## src/rtl/pipe_ctrl_pkg.sv

```systemverilog
// pipe_ctrl_pkg: shared types and constants for the pipeline hazard/forwarding control.
package pipe_ctrl_pkg;
  typedef enum logic [1:0] {RUN, FREEZE, FLUSH} hz_state_e;
  typedef enum logic [1:0] {FWD_RF = 2'b00, FWD_WB = 2'b01, FWD_MEM = 2'b10} fwd_sel_e;
  localparam logic [4:0] REG_X0 = 5'd0;
endpackage

```

## src/rtl/fwd_select.sv

```systemverilog
// fwd_select: ALU operand forwarding select for one source register; EX/MEM beats MEM/WB.
module fwd_select
  import pipe_ctrl_pkg::*;
(
  input  logic [4:0] rs_i,
  input  logic [4:0] mem_rd_i,
  input  logic       mem_reg_write_i,
  input  logic [4:0] wb_rd_i,
  input  logic       wb_reg_write_i,
  output fwd_sel_e   sel_o
);
  assign sel_o = (mem_reg_write_i && mem_rd_i != REG_X0 && mem_rd_i == rs_i) ? FWD_MEM :
                 (wb_reg_write_i && wb_rd_i != REG_X0 && wb_rd_i == rs_i)    ? FWD_WB  : FWD_RF;
endmodule

```

## src/rtl/hazard_unit.sv

```systemverilog
// hazard_unit: load-use stalls, taken-branch flushes, dmem freezes, forwarding and stall watchdog.
// Defining HAZARD_PERF_CNT_EN adds perf_stall_cycles / perf_flush_events counters.
module hazard_unit
  import pipe_ctrl_pkg::*;
#(
  parameter int MAX_STALL = 255
) (
  input  logic       clk,
  input  logic       rst_n,
  input  logic [4:0] id_rs1,
  input  logic [4:0] id_rs2,
  input  logic       id_uses_rs1,
  input  logic       id_uses_rs2,
  input  logic [4:0] ex_rs1,
  input  logic [4:0] ex_rs2,
  input  logic [4:0] ex_rd,
  input  logic       ex_mem_read,
  input  logic [4:0] mem_rd,
  input  logic [4:0] wb_rd,
  input  logic       mem_reg_write,
  input  logic       wb_reg_write,
  input  logic       mem_branch_taken,
  input  logic       dmem_stall,
  output logic       pc_write_en,
  output logic       if_id_write_en,
  output logic       id_ex_write_en,
  output logic       ex_mem_write_en,
  output logic       mem_wb_write_en,
  output logic       if_id_flush,
  output logic       id_ex_flush,
  output logic       ex_mem_flush,
  output logic [1:0] fwd_a,
  output logic [1:0] fwd_b,
`ifdef HAZARD_PERF_CNT_EN
  output logic [31:0] perf_stall_cycles,
  output logic [31:0] perf_flush_events,
`endif
  output logic       stall_timeout
);
  localparam int CW = $clog2(MAX_STALL + 1);
  hz_state_e state_q, state_d;
  logic [CW-1:0] cnt_q, cnt_d;
  logic timeout_q, timeout_d, load_use;
  fwd_sel_e sel_a, sel_b;
  fwd_select u_fwd_a (.rs_i(ex_rs1), .mem_rd_i(mem_rd), .mem_reg_write_i(mem_reg_write),
                      .wb_rd_i(wb_rd), .wb_reg_write_i(wb_reg_write), .sel_o(sel_a));
  fwd_select u_fwd_b (.rs_i(ex_rs2), .mem_rd_i(mem_rd), .mem_reg_write_i(mem_reg_write),
                      .wb_rd_i(wb_rd), .wb_reg_write_i(wb_reg_write), .sel_o(sel_b));
  assign fwd_a = rst_n ? sel_a : FWD_RF;
  assign fwd_b = rst_n ? sel_b : FWD_RF;
  assign stall_timeout = timeout_q;
  assign load_use = ex_mem_read && ex_rd != REG_X0 &&
                    ((id_uses_rs1 && id_rs1 == ex_rd) || (id_uses_rs2 && id_rs2 == ex_rd));
  always_comb begin
    state_d = RUN;
    {pc_write_en, if_id_write_en, id_ex_write_en, ex_mem_write_en, mem_wb_write_en} = 5'b11111;
    {if_id_flush, id_ex_flush, ex_mem_flush} = 3'b000;
    if (dmem_stall) begin
      state_d = FREEZE;
      {pc_write_en, if_id_write_en, id_ex_write_en, ex_mem_write_en, mem_wb_write_en} = 5'b00000;
    end else if (mem_branch_taken) begin
      state_d = FLUSH;
      {if_id_flush, id_ex_flush, ex_mem_flush} = 3'b111;
    end else if (load_use && state_q != FLUSH) begin
      // ID holds a bubble while in FLUSH, so a load-use match there is spurious
      {pc_write_en, if_id_write_en} = 2'b00;
      id_ex_flush = 1'b1;
    end
    if (!rst_n) begin
      {pc_write_en, if_id_write_en, id_ex_write_en, ex_mem_write_en, mem_wb_write_en} = 5'b00000;
      {if_id_flush, id_ex_flush, ex_mem_flush} = 3'b111;
    end
  end
  assign cnt_d = dmem_stall ? (cnt_q == CW'(MAX_STALL) ? cnt_q : cnt_q + 1'b1) : '0;
  assign timeout_d = timeout_q | (cnt_d == CW'(MAX_STALL));
  always_ff @(posedge clk or negedge rst_n) begin
    if (!rst_n) begin
      state_q   <= RUN;
      cnt_q     <= '0;
      timeout_q <= 1'b0;
    end else begin
      state_q   <= state_d;
      cnt_q     <= cnt_d;
      timeout_q <= timeout_d;
    end
  end
`ifdef HAZARD_PERF_CNT_EN
  always_ff @(posedge clk or negedge rst_n) begin
    if (!rst_n) begin
      perf_stall_cycles <= '0;
      perf_flush_events <= '0;
    end else begin
      if (!pc_write_en && perf_stall_cycles != 32'hFFFF_FFFF) perf_stall_cycles <= perf_stall_cycles + 1'b1;
      if (ex_mem_flush && perf_flush_events != 32'hFFFF_FFFF) perf_flush_events <= perf_flush_events + 1'b1;
    end
  end
`endif
endmodule

```

## config.mk

```make
export PLATFORM = asap7
export DESIGN_NAME = hazard_unit
export DESIGN_NICKNAME = d
export VERILOG_FILES = /design/src/rtl/pipe_ctrl_pkg.sv /design/src/rtl/fwd_select.sv /design/src/rtl/hazard_unit.sv
export SDC_FILE = /design/constraint.sdc
export NUM_CORES = 1
export LEC_CHECK = 0
export BUFFER_PORTS_ARGS = -buffer_cell BUFx3_ASAP7_75t_R
export CORE_AREA = 1 1 7.9 8.1
export CORNER = WC
export CTS_BUF_LIST = BUFx2_ASAP7_75t_R BUFx4_ASAP7_75t_R BUFx8_ASAP7_75t_R
export CTS_CLUSTER_DIAMETER = 40
export DETAILED_ROUTE_END_ITERATION = 12
export DIE_AREA = 0 0 8.9 9.1
export GPL_ROUTABILITY_DRIVEN = 1
export GPL_TIMING_DRIVEN = 0
export HOLD_SLACK_MARGIN = 10.0
export PLACE_DENSITY = 0.7
export SLEW_MARGIN = 20
export SYNTH_ARGS = -nofsm -noshare
export SYNTH_HDL_FRONTEND = slang
export SYNTH_SLANG_ARGS = --single-unit
```

## constraint.sdc

```tcl
# times in ps, capacitances in fF
create_clock -name clk -period 1260 [get_ports clk]
set_input_delay 126 -clock clk [delete_from_list [all_inputs] [get_ports clk]]
set_output_delay 126 -clock clk [all_outputs]
set_load 1 [all_outputs]
```

==> impl_metrics.csv, run 1 <==
group,metric,value,unit
outcome,run_status,"finished clean",
critical_path,timing.setup.critical_path_class,"input pin to output port",
global_route,largest_net_degree_at_the_start_of_global_routing,17,
power,netSwitchingFraction,0.299,
power,seqPwrFrac,0.275,
critical_path,setup.worst_path.start_class,"input pin",
timing,report.final.slew_viol_count,0,
clock_network,clock-sinks,11,
logic_synthesis,synth_compound_area_frac,0.157,
critical_path,critical-path-top-delay-family,"compound AO/OA/AOI/OAI gates",
die,initial_utilization,0.329,
power,power_density,880,mW/mm^2
critical_path,critical_path_arrival,399,ps
final_layout,area_growth,45.1,%
run,max-cap-violations,0,
timing,timing.final.setup_violations,0,
clock_network,cts_buffers,3,
power,p_int,13.9,uW
drt,route.detailed.vias_per_inst,5.34,
critical_path,cpMostUsedCell,"BUFx3",
power,total_power,20.2,uW
clock_network,max-clock-path-buffers,2,
logic_synthesis,yosysTopAreaCell,"XNOR2x2",
final_layout,final_design_area_no_fill,23.0,sq um
drt,drtAntennaViolNets,0,
clock_network,insertion_delay,59,ps
drt,via_count,1286,
drt,m4_wirelength,47,um
timing,timing.final.crit_share,0.417,
logic_synthesis,synthDominantCellAreaShare,0.273,
drt,firstDrtPassIters,4,
clock_network,clock_tree_from_tritoncts,"built",
logic_synthesis,synth_simple_gate_area_frac,0.195,
clock_network,cts_setup_buffers,0,
critical_path,path_cells,"BUFx3, XNOR2x2, OA211x2, AND4x1, OA21x2, AOI21x1, BUFx2, BUFx3",
placement,dp_hpwl,296,um
logic_synthesis,synth_warnings,1,
clock_network,holdBufCountCts,0,
power,p_switching,6.04,uW
logic_synthesis,synth-async-reset-ratio,1.00,
drt,wl_per_cell,1.36,um
logic_synthesis,post_synth.cell_area_avg,0.133,sq um
logic_synthesis,yosysSeqAreaShare,0.263,
logic_synthesis,synth_common_cells,"XNOR2x2 (27), INVx1 (15), DFFASRHQNx1 (11)",
timing,clock.fmax,1.90,GHz
timing,rsz_0062_raised_after_global_routing,"false",
clock_network,cts-resized-gates,0,
critical_path,worst-endpoint-required,1134,ps
logic_synthesis,synth_xor_area_frac,0.293,
critical_path,cp-end-kind,"output port",
final_layout,layout-drive-gt1-share,0.646,
clock_network,cts_max_level,1,
die,die_area,81.0,sq um
die,floorplan.io_pins,57,
logic_synthesis,synthesis.area,15.8,sq um
timing,finalWorstPathRequiredPeriod,525,ps
critical_path,critical-path-slowest-cell,"OA211x2",
clock_network,clockRootBuffer,"BUFx2",
placement,cell_count_post_placement,237,
drt,detail_route.wirelength,327,um
timing,hold_viol_final,0,
timing,worst-slew-pin-transition,84.0,ps
timing,tns,0,ps
timing,fin_skew,4.42,ps
global_route,first_pass_grt_wire_length,546,um
logic_synthesis,synth_cells,119,
global_route,grt.total_usage,0.0532,
logic_synthesis,ys_dominant_reg_cell,"DFFASRHQNx1",
min_path,min-delay-path-class,"input pin to asynchronous set/reset pin",
power,p_leak,272,nW
logic_synthesis,synth_seq_cells,11,
die,placeable_area,48.1,sq um
logic_synthesis,yosys.area_share.adder,0,
logic_synthesis,synth_cell_types,27,
drt,m3_wl,142,um
placement,placedInstanceArea,22.7,sq um
die,die_h,9.10,um
drt,wl_m2,113,um
power,irDropWorstVdd,0.000215,V
die,rows,26,
final_layout,non_filler_instances,241,
power,combPwrFrac,0.471,
timing,slew_headroom,0.737,
clock_network,clkSlewWorstSetupHoldPaths,32,ps
logic_synthesis,largest_family_of_logic_cells_by_synthesized_area,"XOR/XNOR gates",
final_layout,antenna_cells,0,
logic_synthesis,synth.top_cells.by_area,"XNOR2x2 (27%), DFFASRHQNx1 (26%), OA211x2 (5.2%)",
logic_synthesis,synthMostInstantiatedCell,"XNOR2x2",
critical_path,critical_path.n_buffers_inverters,3,
drt,first_iter_violations,16,
final_layout,nets,234,
global_route,grt_overflow,0,
placement,buffers_on_ports,56,
die,die-width,8.90,um
critical_path,crit_path_max_fanout,3,
global_route,first_global_vias,1359,
critical_path,highest_cell_delay_on_the_worst_timing_path,54,ps
power,power.share.clock,0.254,
drt,drcViolationCount,0,
placement,gp_congestion,0.521,
flip-flops by register name (all words and copies together) (netlist names):
signal	cells
cnt_q	8
state_q	2
stall_timeout	1
final cells by class:
cell class	instances	area, sq um
Fill cell	261	25.2
Multi-Input combinational cell	83	10.2
Timing Repair Buffer	56	4.90
Sequential cell	11	4.17
Tap cell	52	1.52
Buffer	9	0.744
Inverter	15	0.656
Tie cell	11	0.481
Clock buffer	4	0.292
power by group through the flow:
stage               Combinational, mW  Sequential, mW  Clock, mW
floorplan                     0.00530         0.00566          0
global placement              0.00952         0.00571          0
detailed placement            0.00957         0.00570          0
CTS                           0.00958         0.00557    0.00523
global route                  0.00996         0.00558    0.00551
finish                        0.00952         0.00557    0.00514
metrics by stage:
stage	worst slack (ps)	hold WS [ps]	util
floorplan	789	97.8	-
global placement	734	102	0.472
detailed placement	733	102	0.472
CTS	733	63.3	0.478
global route	724	60.8	0.478
finish	735	62.4	0.478
worst paths after layout:
path	start	endpoint	slack [ps]	cells past startpoint
setup / recovery	ex_rd[0]	pc_write_en	735	8
setup reg to reg	cnt_q[0]	stall_timeout	824	6
hold reg to reg	stall_timeout	stall_timeout	101	2
hold / removal	rst_n	cnt_q[5]	62	1
max in group asynchronous	rst_n	state_q[0]	1172	1
min in group clk	dmem_stall	state_q[0]	67	1
kinds of logic (layout without fill, tap and decap cells):
logic type      after synthesis  in the layout
other cells                   1             11
flops                        11             11
simple gates                 32             32
compound gates               22             22
xor+xnor                     29             29
buf+inv                      24             84
per-layer routing:
layer / vias to the layer above / GRT usage / part of all wire
M7: - / 0 / 0
M6: 0 / 0 / 0
M5: 0 / 0.0305 / 0.070
M4: 19 / 0.0339 / 0.14
M3: 83 / 0.102 / 0.43
M2: 653 / 0.0957 / 0.35
M1: 531 / - / -
placed cells by master (no fill, tap or decap):
master       count
BUFx3           57
XNOR2x2         27
INVx1           15
BUFx2           11
DFFASRHQNx1     11
TIEHIx1         11
OA211x2          7
AND2x2           7
OA21x2           6
NAND2x1          5
AND5x1           5
OR5x1            4
AND3x1           3
NOR2x1           2
OR2x2            2
OR3x1            2
XOR2x2           2
OAI21x1          2
AO21x1           2
BUFx6f           1
OR4x1            1
AO32x1           1
AO21x2           1
AND4x1           1
OA222x2          1
AOI22x1          1
AOI21x1          1
(Power assumes the default switching activity.)
==> run 2, diff against run 1 <==
--- a/config.mk
+++ b/config.mk
@@ -15,7 +15,7 @@
 export GPL_ROUTABILITY_DRIVEN = 1
 export GPL_TIMING_DRIVEN = 0
 export HOLD_SLACK_MARGIN = 10.0
-export PLACE_DENSITY = 0.7
+export PLACE_DENSITY = 0.72
 export SLEW_MARGIN = 20
 export SYNTH_ARGS = -nofsm -noshare
 export SYNTH_HDL_FRONTEND = slang
==> constraint.sdc (replaced) <==
# times in ps, capacitances in fF
create_clock -name clk -period 480 [get_ports clk]
set_input_delay 48 -clock clk [delete_from_list [all_inputs] [get_ports clk]]
set_output_delay 48 -clock clk [all_outputs]
set_load 1 [all_outputs]
==> impl_metrics.csv, run 2 (synthesized netlist as in run 1, its figures left out) <==
group,metric,value,unit
global_route,first_pass_grt_wire_length,563,um
power,irDropWorstVdd,0.000630,V
drt,via_count,1281,
clock_network,max-clock-path-buffers,2,
timing,fin_skew,3.78,ps
final_layout,nets,237,
global_route,largest_net_degree_at_the_start_of_global_routing,12,
power,power_density,2280,mW/mm^2
power,p_int,36.8,uW
critical_path,crit_path_max_fanout,6,
critical_path,regToRegStartpoint,"cnt_q[0]",
min_path,hold_end,"state_q[1]",
drt,m3_wl,151,um
drt,wl_m2,126,um
critical_path,timing.setup.critical_path_class,"flop to flop",
critical_path,r2r_slack,38,ps
drt,drcViolationCount,0,
power,total_power,52.9,uW
drt,detail_route.wirelength,343,um
timing,finalWorstPathRequiredPeriod,442,ps
die,floorplan.io_pins,57,
clock_network,cts_buffers,3,
final_layout,layout.cells.most_common_list,"BUFx3 (57), XNOR2x2 (27), INVx1 (15)",
power,power.share.clock,0.249,
clock_network,insertion_delay,58,ps
power,p_leak,275,nW
drt,firstDrtPassIters,2,
final_layout,area_growth,46.5,%
final_layout,multi_input_comb_area,10.2,sq um
drt,drtAntennaViolNets,0,
placement,buffers_on_ports,56,
timing,timing.final.setup_violations,0,
global_route,grt.total_usage,0.0549,
power,p_switching,15.8,uW
drt,route.detailed.vias_per_inst,5.25,
critical_path,worst_reg_to_reg_path_cell_count,6,
final_layout,sequential_cell_area,4.17,sq um
final_layout,layout-drive-gt1-share,0.651,
placement,dp_hpwl,300,um
global_route,first_global_vias,1287,
power,seqPwrFrac,0.276,
outcome,run_status,"finished clean",
die,rows,26,
timing,rsz_0062_raised_after_global_routing,"false",
timing,tns,0,ps
min_path,min-delay-path-class,"input pin to flop",
timing,report.final.slew_viol_count,0,
critical_path,cp-end-kind,"flop",
run,max-cap-violations,0,
placement,gp_congestion,0.522,
die,initial_utilization,0.329,
timing,worst-slew-pin-transition,91.2,ps
final_layout,layout_commonest_cell,"BUFx3",
min_path,min-delay-start,"mem_branch_taken",
final_layout,largest_register_ff_count,8,
final_layout,register_bank_with_the_most_flops,"cnt_q",
die,die-width,8.90,um
drt,m4_wirelength,49,um
power,netSwitchingFraction,0.299,
drt,wl_per_cell,1.41,um
power,combPwrFrac,0.474,
global_route,grt_overflow,0,
timing,timing.final.crit_share,0.922,
die,die_h,9.10,um
critical_path,regToRegEndpoint,"stall_timeout",
min_path,hold-path-cell-count,2,
clock_network,clkSlewWorstSetupHoldPaths,30,ps
critical_path,critical_path_arrival,498,ps
drt,first_iter_violations,14,
critical_path,worst-endpoint-required,536,ps
timing,hold_viol_final,0,
final_layout,fill_cells,270,
clock_network,clockRootBuffer,"BUFx2",
clock_network,clock-sinks,11,
clock_network,clock_tree_from_tritoncts,"built",
critical_path,setup.worst_path.start_class,"flop",
die,die_area,81.0,sq um
die,placeable_area,48.1,sq um
timing,clock.fmax,2.26,GHz
timing,slew_headroom,0.715,
clock_network,cts_max_level,1,
final_layout,antenna_cells,0,
[run 2: layer usage]
| metal | share of wire | GRT usage |
|---|---|---|
| M2 | 0.37 | 0.114 |
| M3 | 0.44 | 0.106 |
| M4 | 0.14 | 0.0267 |
| M5 | 0.044 | 0.0216 |
| M6 | 0 | 0 |
| M7 | 0 | 0 |
[run 2: area by class of cell]
class,instances,share of cell area
timing repair buffer,59,0.220
buffer,9,0.0320
multi-input combinational,83,0.441
tap,52,0.0653
inverter,15,0.0283
tie,11,0.0207
sequential,11,0.180
clock buffer,4,0.0126
[run 2: critical path: stages, from the launching register on]
cell	delay, ps
DFFASRHQNx1	126
OR5x1	100
OR2x2	46
OA211x2	50
BUFx6f	28
OA211x2	52
AO21x2	37
[run 2: worst max path at each step]
stage                     to  cells after the start  startpoint
2_1_floorplan  stall_timeout                      6    cnt_q[0]
3_3_place_gp   stall_timeout                      6    cnt_q[0]
3_5_place_dp   stall_timeout                      6    cnt_q[0]
4_1_cts        stall_timeout                      6    cnt_q[0]
5_1_grt        stall_timeout                      6    cnt_q[0]
6_report       stall_timeout                      6    cnt_q[0]
[run 2: through the flow]
step,area (sq um),instances,worst slack (ps),hold WS [ps],util
after floorplan,16.3,129,57.2,19.8,-
after global routing,23.2,244,32.6,11.0,0.482
after global placement,22.7,237,40.7,54.9,0.472
after CTS,23.2,244,40.6,13.3,0.482
final,23.2,244,37.6,14.3,0.482
after detailed placement,22.7,237,42.1,55.0,0.472
[run 2: power by group through the flow]
stage | Clock (mW) | Sequential, mW | Combinational [mW]
floorplan | 0 | 0.0148 | 0.0137
global placement | 0 | 0.0149 | 0.0247
detailed placement | 0 | 0.0149 | 0.0248
CTS | 0.0136 | 0.0146 | 0.0252
global route | 0.0142 | 0.0146 | 0.0263
finish | 0.0132 | 0.0146 | 0.0251
[run 2: repair_timing]
action	CTS	global route
hold buffers	3	0
resized for setup	0	0
endpoints found under the hold margin	12	0
setup buffers	0	0
==> run 3, diff against run 2 <==
==> constraint.sdc (replaced) <==
# times in ps, capacitances in fF
create_clock -name clk -period 390 [get_ports clk]
set_input_delay 39 -clock clk [delete_from_list [all_inputs] [get_ports clk]]
set_output_delay 39 -clock clk [all_outputs]
set_load 1 [all_outputs]
==> impl_metrics.csv, run 3 (synthesized netlist as in run 1, its figures left out) <==
group,metric,value,unit
outcome,run_status,"finished clean",
drt,drtAntennaViolNets,0,
clock_network,clock_tree_from_tritoncts,"built",
clock_network,max-clock-path-buffers,2,
critical_path,cp-end-kind,"flop",
min_path,min-delay-path-class,"input pin to flop",
critical_path,critical_path.n_buffers_inverters,2,
final_layout,layout_commonest_cell,"BUFx3",
clock_network,clock-sinks,11,
critical_path,setup.worst_path.start_class,"flop",
die,die_h,9.10,um
timing,hold_viol_final,0,
critical_path,crit_path_max_fanout,2,
drt,drcViolationCount,0,
timing,finalWorstPathRequiredPeriod,381,ps
final_layout,final_core_density,0.494,
placement,dpl_worst_slack,-36.8,ps
final_layout,register_bank_with_the_most_flops,"cnt_q",
final_layout,antenna_cells,0,
timing,clock.fmax,2.62,GHz
die,floorplan.io_pins,57,
placement,dp_hpwl,306,um
critical_path,critical-path-slowest-cell,"DFFASRHQNx1",
critical_path,timing.setup.critical_path_class,"flop to flop",
final_layout,layout.cells.most_common_list,"BUFx3 (58), XNOR2x2 (27), BUFx2 (22)",
final_layout,layout-drive-gt1-share,0.665,
power,irDropWorstVdd,0.000655,V
run,max-cap-violations,0,
timing,fin_skew,3.59,ps
timing,pnr_worst_setup_slack,8.59,ps
clock_network,cts_max_level,1,
global_route,largest_net_degree_at_the_start_of_global_routing,12,
critical_path,worst-endpoint-required,448,ps
global_route,first_global_vias,1267,
clock_network,cts_buffers,3,
final_layout,largest_register_ff_count,8,
drt,detail_route.wirelength,358,um
global_route,grt_overflow,0,
critical_path,critical-path-top-delay-family,"simple AND/OR/NAND/NOR gates",
critical_path,path_cells,"OR5x1, OR2x2, BUFx2, OR3x1, OA211x2, BUFx2",
drt,via_count,1309,
placement,gp_congestion,0.524,
power,power_density,2790,mW/mm^2
final_layout,area_growth,50.1,%
timing,report.final.slew_viol_count,0,
clock_network,clockRootBuffer,"BUFx2",
timing,slew_headroom,0.771,
die,initial_utilization,0.329,
global_route,first_pass_grt_wire_length,566,um
power,p_leak,282,nW
critical_path,r2r_slack,9,ps
timing,timing.final.crit_share,0.978,
die,placeable_area,48.1,sq um
drt,route.detailed.vias_per_inst,5.19,
timing,rsz_0062_raised_after_global_routing,"false",
timing,worst-slew-pin-transition,73.2,ps
die,die_area,81.0,sq um
clock_network,clkSlewWorstSetupHoldPaths,32,ps
global_route,grt.total_usage,0.0557,
clock_network,insertion_delay,59,ps
critical_path,cpMostUsedCell,"BUFx2",
drt,firstDrtPassIters,2,
final_layout,nets,245,
timing,timing.final.setup_violations,0,
critical_path,critical_path_arrival,440,ps
placement,buffers_on_ports,56,
die,die-width,8.90,um
critical_path,highest_cell_delay_on_the_worst_timing_path,97,ps
die,rows,26,
drt,first_iter_violations,18,
drt,wl_per_cell,1.42,um
## run 3: worst paths after layout
| path | to | start | depth (start not counted) |
|---|---|---|---|
| max | cnt_q[6] | cnt_q[0] | 6 |
| min | state_q[0] | dmem_stall | 3 |
| max reg2reg | cnt_q[6] | cnt_q[0] | 6 |
| min reg2reg | stall_timeout | stall_timeout | 2 |
| max in group asynchronous | cnt_q[5] | rst_n | 3 |
| min in group asynchronous | stall_timeout | rst_n | 3 |
## run 3: layout make-up
class	instances	area, sq um
Inverter	15	0.656
Sequential cell	11	4.17
Buffer	8	0.598
Tie cell	11	0.481
Fill cell	259	24.3
Timing Repair Buffer	68	5.79
Multi-Input combinational cell	83	10.3
Clock buffer	4	0.292
Tap cell	52	1.52
## run 3: repair_timing
action,in CTS,in global routing
hold endpoints to repair,13,0
hold buffers,5,0
resized for setup,1,0
setup endpoints to repair,2,0
setup buffers,7,0
## run 3: metal layers
metal,wire length [um],up-vias,GRT usage
M1,-,553,-
M2,147,663,0.126
M3,149,80,0.0988
M4,50,13,0.0277
M5,11,0,0.0205
M6,0,0,0
M7,0,-,0
## run 3: through the flow
stage / instance area, sq um / power (mW) / std cells / hold slack (ps) / setup TNS, ps
after floorplan: 16.3 / 0.0350 / 129 / 10.8 / -23.4
after global placement: 22.7 / 0.0487 / 237 / 45.8 / -37.6
after detailed placement: 22.7 / 0.0489 / 237 / 46.0 / -36.8
after CTS: 23.8 / 0.0667 / 252 / 29.6 / 0
after global routing: 23.8 / 0.0690 / 252 / 26.7 / 0
final: 23.8 / 0.0664 / 252 / 30.3 / 0
## run 3: tightest hold or removal path, delay by kind of cell
family                 cells  cell delay, ps
buffers and inverters      3              76
## run 3: report_power, final
group	internal [mW]	switching [mW]	total, mW
combinational	0.0208	0.0112	0.0323
sequential	0.0170	0.000343	0.0174
clock	0.00807	0.00867	0.0167
